$ cat src/rtl/latch_gate_ctrl.sv
// latch_gate_ctrl: sequences a write into a downstream level-sensitive latch.
// D is set up with the gate G low, then G is opened for a fixed number of
// cycles, and D is held after G closes before ACK signals completion.
// Optional readback checking of the latch output Q is compiled in only when
// the macro LATCH_GATE_READBACK_EN is defined; otherwise ERR is tied low.
module latch_gate_ctrl #(
    parameter int W         = 1,
    parameter int SETUP_CYC = 1,
    parameter int OPEN_CYC  = 2,
    parameter int HOLD_CYC  = 1
) (
    input  logic         CLK,
    input  logic         RST_N,
    input  logic         REQ,
    input  logic [W-1:0] DIN,
    output logic         BUSY,
    output logic         ACK,
    output logic         G,
    output logic [W-1:0] D,
    input  logic [W-1:0] Q,
    output logic         ERR
);

    // A zero-length phase still occupies one cycle.
    localparam int SETUP_N = (SETUP_CYC < 1) ? 1 : SETUP_CYC;
    localparam int OPEN_N  = (OPEN_CYC  < 1) ? 1 : OPEN_CYC;
    localparam int HOLD_N  = (HOLD_CYC  < 1) ? 1 : HOLD_CYC;
    localparam int MAX_SO  = (SETUP_N > OPEN_N) ? SETUP_N : OPEN_N;
    localparam int MAX_N   = (MAX_SO > HOLD_N) ? MAX_SO : HOLD_N;
    // The counter holds (phase length - 1) down to 0.
    localparam int CW      = (MAX_N > 1) ? $clog2(MAX_N) : 1;

    localparam logic [CW-1:0] SETUP_LD = CW'(SETUP_N - 1);
    localparam logic [CW-1:0] OPEN_LD  = CW'(OPEN_N - 1);
    localparam logic [CW-1:0] HOLD_LD  = CW'(HOLD_N - 1);

    typedef enum logic [2:0] {
        S_IDLE,
        S_SETUP,
        S_OPEN,
        S_HOLD,
        S_DONE
    } state_t;

    state_t          state_q, state_d;
    logic [CW-1:0]   cnt_q,   cnt_d;
    logic [W-1:0]    d_q,     d_d;
    logic            g_q,     g_d;
    logic            busy_q,  busy_d;
    logic            ack_q,   ack_d;

    // Next-state, shared down-counter and data capture; outputs are decoded
    // from the next state so they can be registered without extra latency.
    always_comb begin
        // NOTE: every variable gets a default first so no path leaves it
        // unassigned, which would otherwise infer a latch.
        state_d = state_q;
        cnt_d   = cnt_q;
        d_d     = d_q;
        unique case (state_q)
            S_IDLE: begin
                if (REQ) begin
                    state_d = S_SETUP;
                    cnt_d   = SETUP_LD;
                    d_d     = DIN;
                end
            end
            S_SETUP: begin
                if (cnt_q == '0) begin
                    state_d = S_OPEN;
                    cnt_d   = OPEN_LD;
                end else begin
                    cnt_d = cnt_q - CW'(1);
                end
            end
            S_OPEN: begin
                if (cnt_q == '0) begin
                    state_d = S_HOLD;
                    cnt_d   = HOLD_LD;
                end else begin
                    cnt_d = cnt_q - CW'(1);
                end
            end
            S_HOLD: begin
                if (cnt_q == '0) begin
                    state_d = S_DONE;
                    cnt_d   = '0;
                end else begin
                    cnt_d = cnt_q - CW'(1);
                end
            end
            S_DONE: begin
                state_d = S_IDLE;
            end
            default: begin
                state_d = S_IDLE;
                cnt_d   = '0;
            end
        endcase
        g_d    = (state_d == S_OPEN);
        busy_d = (state_d != S_IDLE);
        ack_d  = (state_d == S_DONE);
    end

    // State, counter and registered outputs; reset closes the gate at once.
    always_ff @(posedge CLK or negedge RST_N) begin
        if (!RST_N) begin
            state_q <= S_IDLE;
            cnt_q   <= '0;
            d_q     <= '0;
            g_q     <= 1'b0;
            busy_q  <= 1'b0;
            ack_q   <= 1'b0;
        end else begin
            // NOTE: non-blocking assignments so every flop samples the values
            // from before this edge, independent of statement order.
            state_q <= state_d;
            cnt_q   <= cnt_d;
            d_q     <= d_d;
            g_q     <= g_d;
            busy_q  <= busy_d;
            ack_q   <= ack_d;
        end
    end

    assign G    = g_q;
    assign D    = d_q;
    assign BUSY = busy_q;
    assign ACK  = ack_q;

`ifdef LATCH_GATE_READBACK_EN
    logic err_q, err_d;

    // Compare the latch output against D on the last open cycle; sticky.
    always_comb begin
        err_d = err_q;
        if ((state_q == S_OPEN) && (cnt_q == '0) && (Q != d_q)) begin
            err_d = 1'b1;
        end
    end

    // Error flag register, cleared only by reset.
    always_ff @(posedge CLK or negedge RST_N) begin
        if (!RST_N) begin
            err_q <= 1'b0;
        end else begin
            err_q <= err_d;
        end
    end

    assign ERR = err_q;
`else
    // Readback disabled: Q is deliberately unused and ERR never asserts.
    logic unused_q;
    assign unused_q = ^Q;
    assign ERR      = 1'b0;
`endif

endmodule

$ cat config.mk
export PLATFORM = ihp-sg13g2
export DESIGN_NAME = latch_gate_ctrl
export DESIGN_NICKNAME = d
export VERILOG_FILES = /design/src/rtl/latch_gate_ctrl.sv
export SDC_FILE = /design/constraint.sdc
export NUM_CORES = 1
export LEC_CHECK = 0
export BUFFER_PORTS_ARGS = -buffer_cell sg13g2_buf_4
export CAP_MARGIN = 20
export CORE_AREA = 18 18 81 84
export CTS_BUF_LIST = sg13g2_buf_8
export CTS_CLUSTER_DIAMETER = 60
export DETAILED_ROUTE_END_ITERATION = 8
export DIE_AREA = 0 0 99 102
export GPL_TIMING_DRIVEN = 0
export PLACE_DENSITY = 0.35
export SLEW_MARGIN = 15
export SYNTH_ARGS = -nofsm -noshare
export SYNTH_HDL_FRONTEND = slang
export SYNTH_SLANG_ARGS = --single-unit
$ cat constraint.sdc
create_clock -name CLK -period 0.8 [get_ports CLK]
set_input_delay 0.04 -clock CLK [delete_from_list [all_inputs] [get_ports CLK]]
set_output_delay 0.04 -clock CLK [all_outputs]
set_load 0.02 [all_outputs]
Word-level counts from Yosys, hierarchy flattened:

Cells that the tools add are included.

* reduce and logical (&&, ||, !) cells: 5
* equal/unequal tests: 7
* muxes and demuxes: 9
* bitwise operators: 1
* add/sub/neg operators: 1

Operators by type and width (number)
* $mux 3: 4
* $pmux 3 s4: 1
* $eq 3x2->1 const B: 3
* $eq 3x3->1 const B: 2
* $pmux 1 s4: 1
* $reduce_and 2->1: 2
* $eq 3x1->1 const B: 1
* $logic_not 3->1: 1
* $mux 1: 3
* $reduce_bool 3->1: 1
* $ne 2x2->1 const B: 1
* $reduce_or 2->1: 1
* $not 1->1: 1
* $sub 1x1->1 const B: 1

* register bits after elaboration: 8
* input port bits: 5
* output and inout bits: 5
* logic and storage cells: 29

Depth between registers and ports, before layout:

Gate-level depths: netlist (run 1).

* depth after elaboration: 3
* gate-level depth with buffers: 3
* gate-level depth less buffers: 3

Worst setup path before layout (run 1):

No wires, ideal clock.

* path type: register to register
* start: reg state_q[2]
* end: reg d_q, in the netlist D
* data required time: 0.678 ns
* cell stages (with the launch flop): 4
* library setup time: 0.122 ns
* setup slack: 0.069 ns
* arrival time: 0.609 ns
* buffers on the path: 0
* period minus slack after synthesis: 0.731 ns
* cells stage by stage: dfrbpq_1 nand2b_2 nor3_2 mux2_1

* cells in the longest elaborated chain, start to end: 2

Ends and longest elaborated chain
* start: declaration: RTL line 45 `state_t state_q, state_d;`
* start signal: assignment: RTL line 117 `state_q <= state_d;`
* $logic_not 3->1: RTL line 60 `unique case (state_q)`
* $reduce_and 2->1 (no line)
* end signal: assignment: RTL line 110 `d_q <= '0;`
* end signal: assignment: RTL line 119 `d_q <= d_d;`
* end: declaration: RTL line 47 `logic [W-1:0] d_q, d_d;`

Every way passes these cells.
A chain may end at the register's enable or synchronous reset.

Worst setup path after layout (run 1):

Same ends and word-level chain as after synthesis.

==> results.sh, run 1 <==
export IMPL_ys_seq_elements=7
export IMPL_crit_family="simple AND/OR/NAND/NOR gates"
export IMPL_slowest_delay_ps=220
export IMPL_routed_via_density=5.51
export IMPL_drv_fanout=0
export IMPL_worstSetupEndpointType="flop"
export IMPL_leakage_nw=207
export IMPL_setup_tns_ps=0
export IMPL_path_cells="nand2b_2 -> nor3_2 -> mux2_1"
export IMPL_place_hpwl_um=734
export IMPL_dp_slack_ps=53.3
export IMPL_synth_nets=35
export IMPL_cts_sink_count=7
export IMPL_vias=226
export IMPL_avgRoutedWirePerCell_um=23.4
export IMPL_period_minus_slack_ps=735
export IMPL_ir_drop_mv=2.59
export IMPL_area_delta_synth_final_pct=31.4
export IMPL_status="finished clean"
export IMPL_p_per_area_nw_per_um2=2070
export IMPL_ys_types=16
export IMPL_cp_num_buf_inv=0
export IMPL_final_nets=47
export IMPL_grt_pass1_vias=263
export IMPL_cts_buffer_depth=2
export IMPL_setup_slack_ps=64.7
export IMPL_synthFlopType="dfrbpq_1"
export IMPL_maxSlewHeadroom_pct=94.9
export IMPL_netlist_area_sq_um=566
export IMPL_yosys_area_top_type_share_pct=60.6
export IMPL_tap_cells=0
export IMPL_numCtsBuffers=3
export IMPL_synth_seq_area_share_pct=60.6
export IMPL_cts_tree="done"
export IMPL_fillers=294
export IMPL_cts_setup_buffers=0
export IMPL_min_path_type="in -> reg"
export IMPL_ctsHoldBuffers=0
export IMPL_yosysTopAreaCell="dfrbpq_1"
export IMPL_finalCritPeriodShare_pct=91.9
export IMPL_clk_latency_ps=120
export IMPL_crit_arrival_ps=740
export IMPL_grt_max_degree=8
export IMPL_setup_viol=0
export IMPL_gp_congestion=0.454
export IMPL_worstMarginPinSlew_ps=129
export IMPL_grt_overflow=0
export IMPL_antennaDiodeCount=0
export IMPL_crit_required_ps=800
export IMPL_initial_core_util_pct=14.1
export IMPL_fp_dieArea_sq_um=10100
export IMPL_wl_metal2_um=521
export IMPL_firstDrtPassIters=2
export IMPL_antenna_found_initial=0
export IMPL_route_detailed_drc=0
export IMPL_cts_resized=0
export IMPL_ys_warnings_count=1
export IMPL_netlist_instances=30
export IMPL_final_core_util_pct=18.6
export IMPL_crit_type="reg -> reg"
export IMPL_grt_setup_unrepaired="no"
export IMPL_syn_area_per_cell_sq_um=18.9
export IMPL_place_area_sq_um=668
export IMPL_synthTopCellsByCount="dfrbpq_1, nor2_1, a21oi_1, inv_1, a22oi_1"
export IMPL_detail_route_antenna_nets=0
export IMPL_clock_fmax_mhz=1360
export IMPL_highest_layer="Metal3"
export IMPL_grt_util_all_layers_pct=1.70
export IMPL_wl_um=960
export IMPL_ios=10
export IMPL_cts_reportedPaths_clkPinSlew_ps=20
export IMPL_final_area_sq_um=744
export IMPL_crit_fanout=7
export IMPL_startpoint_type="flop"
export IMPL_fin_skew_ps=1.07
export IMPL_core_sq_um=4010
export IMPL_slowest_stage="dfrbpq_1"
export IMPL_drive_gt1_share_pct=31.7
export IMPL_synth_area_top_cells="dfrbpq_1, nor2_1, a21oi_1"
export IMPL_port_buffers=7
export IMPL_die_h_um=102
export IMPL_die_x_um=99
export IMPL_initialDrtViolationCount=7
export IMPL_metal3_length_um=438
export IMPL_clockRootBuffer="buf_8"
export IMPL_final_hold_violation_count=0
export IMPL_grt_pass1_wl_um=1610
export IMPL_ctsHtreeMaxLevel=1
export IMPL_wl_metal4_um=0
export IMPL_final_max_slew_viol_count=0
export IMPL_maxCapViolations=0
export IMPL_rows=17
export IMPL_synthMostInstantiatedCell="dfrbpq_1"
per-stage QoR:
stage,std cells,hold slack [ps],total power [mW]
6_report,41,101,1.54
2_1_floorplan,30,137,1.01
3_5_place_dp,37,227,1.17
5_1_grt,41,103,1.64
3_3_place_gp,37,226,1.18
4_1_cts,41,98.4,1.56
cell families after synthesis:
family	synth area share (%)
muxes	3.21
xor gates and xnor gates	2.56
buffers and inverters	4.17
other	1.28
AOI/OAI and AO/OA	8.64
DFF	60.6
and+or+nand+nor	19.6
worst register-to-register path: stages, from the launching register on:
cell and delay [ps]:
dfrbpq_1 220, nand2b_2 140, nor3_2 80, mux2_1 170
sequential cells by signal (all words and copies together) (netlist names):
name,cells
G,1
D,1
BUSY,1
state_q,3
cnt_q,1
power by group:
part | internal, mW | switching, mW
Clock | 0.279 | 0.101
Sequential | 0.685 | 0.0922
Combinational | 0.218 | 0.166
placed cells by master (no fill, tap or decap), types with 2 or more instances in the layout:
cell      n
a22oi_1   2
buf_4     7
inv_1     4
a21oi_1   3
buf_8     3
nor2_1    4
dfrbpq_1  7
final cells by class:
| class | count | area, sq um | area share, % |
|---|---|---|---|
| sequential | 7 | 343 | 46.1 |
| multi-input combinational | 18 | 192 | 25.9 |
| timing repair buffer | 7 | 102 | 13.7 |
| clock buffer | 3 | 70.8 | 9.51 |
| inverter | 3 | 16.3 | 2.20 |
| buffer | 1 | 7.26 | 0.976 |
| tie | 1 | 7.26 | 0.976 |
| clock inverter | 1 | 5.44 | 0.732 |
routing by layer:
layer / track usage, % / vias up
Metal3: 2.53 / 0
Metal5: 0 / -
Metal4: 0 / 0
Metal2: 4.47 / 102
Metal1: - / 124
path summary, 6_finish.rpt:
check,start,end,slack (ps),cells after the start
max,state_q[2],D,60,3
min,REQ,BUSY,100,3
max reg2reg,state_q[2],D,60,3
min reg2reg,D,D,320,1
max in group asynchronous,RST_N,G,650,1
min in group asynchronous,RST_N,state_q[0],130,1
Power figures use the tool's default switching activity.
==> run 2: changes to the inputs <==
CTS_BUF_LIST = unset   (was sg13g2_buf_8)
GPL_ROUTABILITY_DRIVEN = 1   (was unset)
SLEW_MARGIN = 25   (was 15)
==> results.sh, run 2 (synthesized netlist as in run 1, its figures left out) <==
export IMPL_status="finished clean"
export IMPL_r2r_start="state_q[2]"
export IMPL_setup_tns_ps=0
export IMPL_maxCapViolations=0
export IMPL_final_nets=47
export IMPL_cts_setup_buffers=0
export IMPL_antennaDiodeCount=0
export IMPL_avgRoutedWirePerCell_um=23.4
export IMPL_cts_resized=0
export IMPL_fp_dieArea_sq_um=10100
export IMPL_min_path_type="in -> reg"
export IMPL_ctsHoldBuffers=0
export IMPL_cts_buffer_depth=2
export IMPL_fin_total_pwr_mw=1.32
export IMPL_maxSlewHeadroom_pct=94.8
export IMPL_routed_via_density=5.46
export IMPL_clk_latency_ps=150
export IMPL_crit_fanout=7
export IMPL_port_buffers=7
export IMPL_crit_arrival_ps=780
export IMPL_grt_pass1_vias=263
export IMPL_gp_congestion=0.454
export IMPL_cts_reportedPaths_clkPinSlew_ps=50
export IMPL_antenna_found_initial=0
export IMPL_place_area_sq_um=668
export IMPL_route_detailed_drc=0
export IMPL_grt_max_degree=8
export IMPL_die_h_um=102
export IMPL_startpoint_type="flop"
export IMPL_holdPathStages=3
export IMPL_core_sq_um=4010
export IMPL_worstMarginPinSlew_ps=132
export IMPL_clock_fmax_mhz=1360
export IMPL_leakage_nw=208
export IMPL_rows=17
export IMPL_crit_required_ps=840
export IMPL_dp_slack_ps=53.3
export IMPL_grt_util_all_layers_pct=1.70
export IMPL_die_x_um=99
export IMPL_tap_cells=0
export IMPL_ir_drop_mv=2.49
export IMPL_firstDrtPassIters=4
export IMPL_r2r_end="D"
export IMPL_area_delta_synth_final_pct=23.7
export IMPL_period_minus_slack_ps=736
export IMPL_initialDrtViolationCount=10
export IMPL_grt_overflow=0
export IMPL_final_hold_violation_count=0
export IMPL_grt_pass1_wl_um=1610
export IMPL_r2r_slack_ps=60
export IMPL_largest_register="state_q"
export IMPL_finalCritPeriodShare_pct=92.0
export IMPL_ios=10
export IMPL_place_hpwl_um=734
export IMPL_cp_endpoint="D"
export IMPL_largest_register_ffs=3
export IMPL_holdWs_ps=63.6
export IMPL_worstSetupEndpointType="flop"
export IMPL_startpoint="state_q[2]"
export IMPL_fin_skew_ps=5.90
export IMPL_final_max_slew_viol_count=0
export IMPL_wl_um=961
export IMPL_drive_gt1_share_pct=31.7
export IMPL_vias=224
export IMPL_worstRegToRegCells=3
export IMPL_clockRootBuffer="buf_2"
export IMPL_detail_route_antenna_nets=0
export IMPL_drv_fanout=0
export IMPL_cts_tree="done"
export IMPL_setup_slack_ps=64.1
export IMPL_final_area_sq_um=700
export IMPL_initial_core_util_pct=14.1
export IMPL_crit_type="reg -> reg"
export IMPL_final_cell_mix="dfrbpq_1, buf_4, inv_1, nor2_1"
export IMPL_cts_sink_count=7
export IMPL_numCtsBuffers=3
export IMPL_setup_viol=0
export IMPL_ctsHtreeMaxLevel=1
export IMPL_grt_setup_unrepaired="no"
export IMPL_p_per_area_nw_per_um2=1880
-- run 2: critical path, stage by stage, from the launching register on --
cell	delay (ps)
dfrbpq_1	240
nand2b_2	140
nor3_2	80
mux2_1	170
-- run 2: area by class of cell --
cell class	count	area (sq um)
multi-input cells	18	192
flip-flops and latches	7	343
plain buffers	1	7.26
repair buffers	7	102
clock buffers	3	27.2
tie cells	1	7.26
inverters	3	16.3
clock inverters	1	5.44
fillers	299	3310
-- run 2: report_power, final --
group,internal (mW),switching (mW),total (mW)
Combinational,0.218,0.166,0.384
Clock,0.0778,0.0813,0.159
Sequential,0.682,0.0930,0.775
Total,0.977,0.341,1.32
-- run 2: worst min-delay path by stage --
stage          start   end
5_1_grt          REQ  BUSY
3_5_place_dp     REQ  BUSY
4_1_cts          REQ  BUSY
3_3_place_gp     REQ  BUSY
6_report         REQ  BUSY
2_1_floorplan  RST_N  BUSY
-- run 2: per-layer routing --
| metal | wire length [um] | global-route usage, % |
|---|---|---|
| Metal5 | 0 | 0 |
| Metal4 | 0 | 0 |
| Metal3 | 441 | 2.53 |
| Metal2 | 519 | 4.47 |
-- run 2: per-stage QoR --
step | util, % | std cells
finish | 17.5 | 41
CTS | 17.5 | 41
floorplan | - | 30
detailed placement | 16.7 | 37
global placement | 16.7 | 37
global route | 17.5 | 41
==> run 3: changes to the inputs <==
CELL_PAD_IN_SITES_DETAIL_PLACEMENT = 1   (was unset)
CELL_PAD_IN_SITES_GLOBAL_PLACEMENT = 2   (was unset)
PLACE_DENSITY = 0.45   (was 0.35)
SLEW_MARGIN = 15   (was 25)
==> results.sh, run 3 (synthesized netlist as in run 1, its figures left out) <==
export IMPL_fin_skew_ps=3.37
export IMPL_fp_dieArea_sq_um=10100
export IMPL_cts_tree="done"
export IMPL_drive_gt1_share_pct=34.1
export IMPL_final_nets=47
export IMPL_rows=17
export IMPL_firstDrtPassIters=2
export IMPL_final_hold_violation_count=0
export IMPL_drv_fanout=0
export IMPL_initial_core_util_pct=14.1
export IMPL_avgRoutedWirePerCell_um=23.6
export IMPL_routed_via_density=4.95
export IMPL_cts_sink_count=7
export IMPL_status="finished clean"
export IMPL_startpoint_type="flop"
export IMPL_mostFrequentLayoutCell="buf_4"
export IMPL_startpoint="state_q[1]"
export IMPL_clk_latency_ps=150
export IMPL_clock_fmax_mhz=1410
export IMPL_crit_arrival_ps=740
export IMPL_maxSlewHeadroom_pct=94.5
export IMPL_maxCapViolations=0
export IMPL_grt_pass1_vias=248
export IMPL_p_per_area_nw_per_um2=1890
export IMPL_tap_cells=0
export IMPL_crit_fanout=6
export IMPL_die_h_um=102
export IMPL_setup_viol=0
export IMPL_route_detailed_drc=0
export IMPL_grt_overflow=0
export IMPL_port_buffers=7
export IMPL_grt_setup_unrepaired="no"
export IMPL_finalCritPeriodShare_pct=88.7
export IMPL_clockRootBuffer="buf_2"
export IMPL_initialDrtViolationCount=4
export IMPL_worstMarginPinSlew_ps=138
export IMPL_wl_metal4_um=0
export IMPL_area_delta_synth_final_pct=24.0
export IMPL_grt_max_degree=8
export IMPL_grt_util_all_layers_pct=1.51
export IMPL_period_minus_slack_ps=709
export IMPL_worstSetupEndpointType="flop"
export IMPL_ios=10
export IMPL_numCtsBuffers=3
export IMPL_gp_congestion=0.436
export IMPL_final_cell_mix="buf_4, dfrbpq_1, inv_1, nor2_1"
export IMPL_detail_route_antenna_nets=0
export IMPL_cts_buffer_depth=2
export IMPL_die_x_um=99
export IMPL_place_hpwl_um=777
export IMPL_core_sq_um=4010
export IMPL_grt_pass1_wl_um=1590
export IMPL_metal3_length_um=409
export IMPL_r2r_start="state_q[1]"
export IMPL_largest_register_ffs=3
export IMPL_ir_drop_mv=3.16
export IMPL_final_max_slew_viol_count=0
export IMPL_vias=203
export IMPL_leakage_nw=205
export IMPL_cts_reportedPaths_clkPinSlew_ps=50
export IMPL_wl_metal2_um=557
export IMPL_crit_required_ps=830
export IMPL_antennaDiodeCount=0
export IMPL_setup_tns_ps=0
export IMPL_antenna_found_initial=0
export IMPL_min_from="REQ"
export IMPL_wl_um=967
export IMPL_crit_type="reg -> reg"
export IMPL_largest_register="state_q"
export IMPL_holdWs_ps=63.1
export IMPL_ctsHtreeMaxLevel=1
export IMPL_min_path_type="in -> reg"
-- run 3: changes by cell type in the layout (fill, tap and decap cells not counted) --
cell / change
dfrbpq_2: +1
dfrbpq_1: -1
-- run 3: path summary, 6_finish.rpt --
check / end / slack (ps) / cells past startpoint
worst max-delay path: state_q[0] / 90 / 3
worst min-delay path: BUSY / 60 / 3
worst max register to register: state_q[0] / 90 / 3
worst min register to register: BUSY / 300 / 1
max in group asynchronous: state_q[1] / 680 / 1
min in group asynchronous: D / 100 / 1
-- run 3: layer usage --
metal   global-route usage, %  part of all wire, %
Metal5                      0                    0
Metal4                      0                    0
Metal3                   2.19                   42
Metal2                   4.04                   58
-- run 3: repair_timing --
action                     4_1_cts  5_1_grt
setup buffers                    0        0
hold endpoints to repair         0        0
hold buffers                     0        0
setup endpoints to repair        0        1
resized for setup                0        1
-- run 3: report_power, final --
| part | internal, mW | total [mW] | switching, mW |
|---|---|---|---|
| Sequential | 0.685 | 0.784 | 0.0988 |
| Clock | 0.0777 | 0.156 | 0.0785 |
| Combinational | 0.218 | 0.385 | 0.167 |
-- run 3: critical path: stages, from the launching register on --
cell and delay (ps):
dfrbpq_1 260, nor2b_1 160, a22oi_1 90, a21oi_1 80
-- run 3: final cells by class --
class / instances / area (sq um)
fillers: 308 / 3310
repair buffers: 7 / 102
flip-flops and latches: 7 / 345
tie cells: 1 / 7.26
plain buffers: 1 / 7.26
multi-input cells: 18 / 192
clock inverters: 1 / 5.44
inverters: 3 / 16.3
clock buffers: 3 / 27.2
-- run 3: per-stage QoR --
stage	worst slack [ps]	cells	cell area (sq um)	power, mW	utilization (%)
floorplan	68.8	30	566	1.01	-
global placement	40.1	37	668	1.19	16.7
detailed placement	46.2	37	668	1.19	16.7
CTS	40.7	41	700	1.34	17.5
global route	27.7	41	702	1.41	17.5
finish	90.7	41	702	1.33	17.5
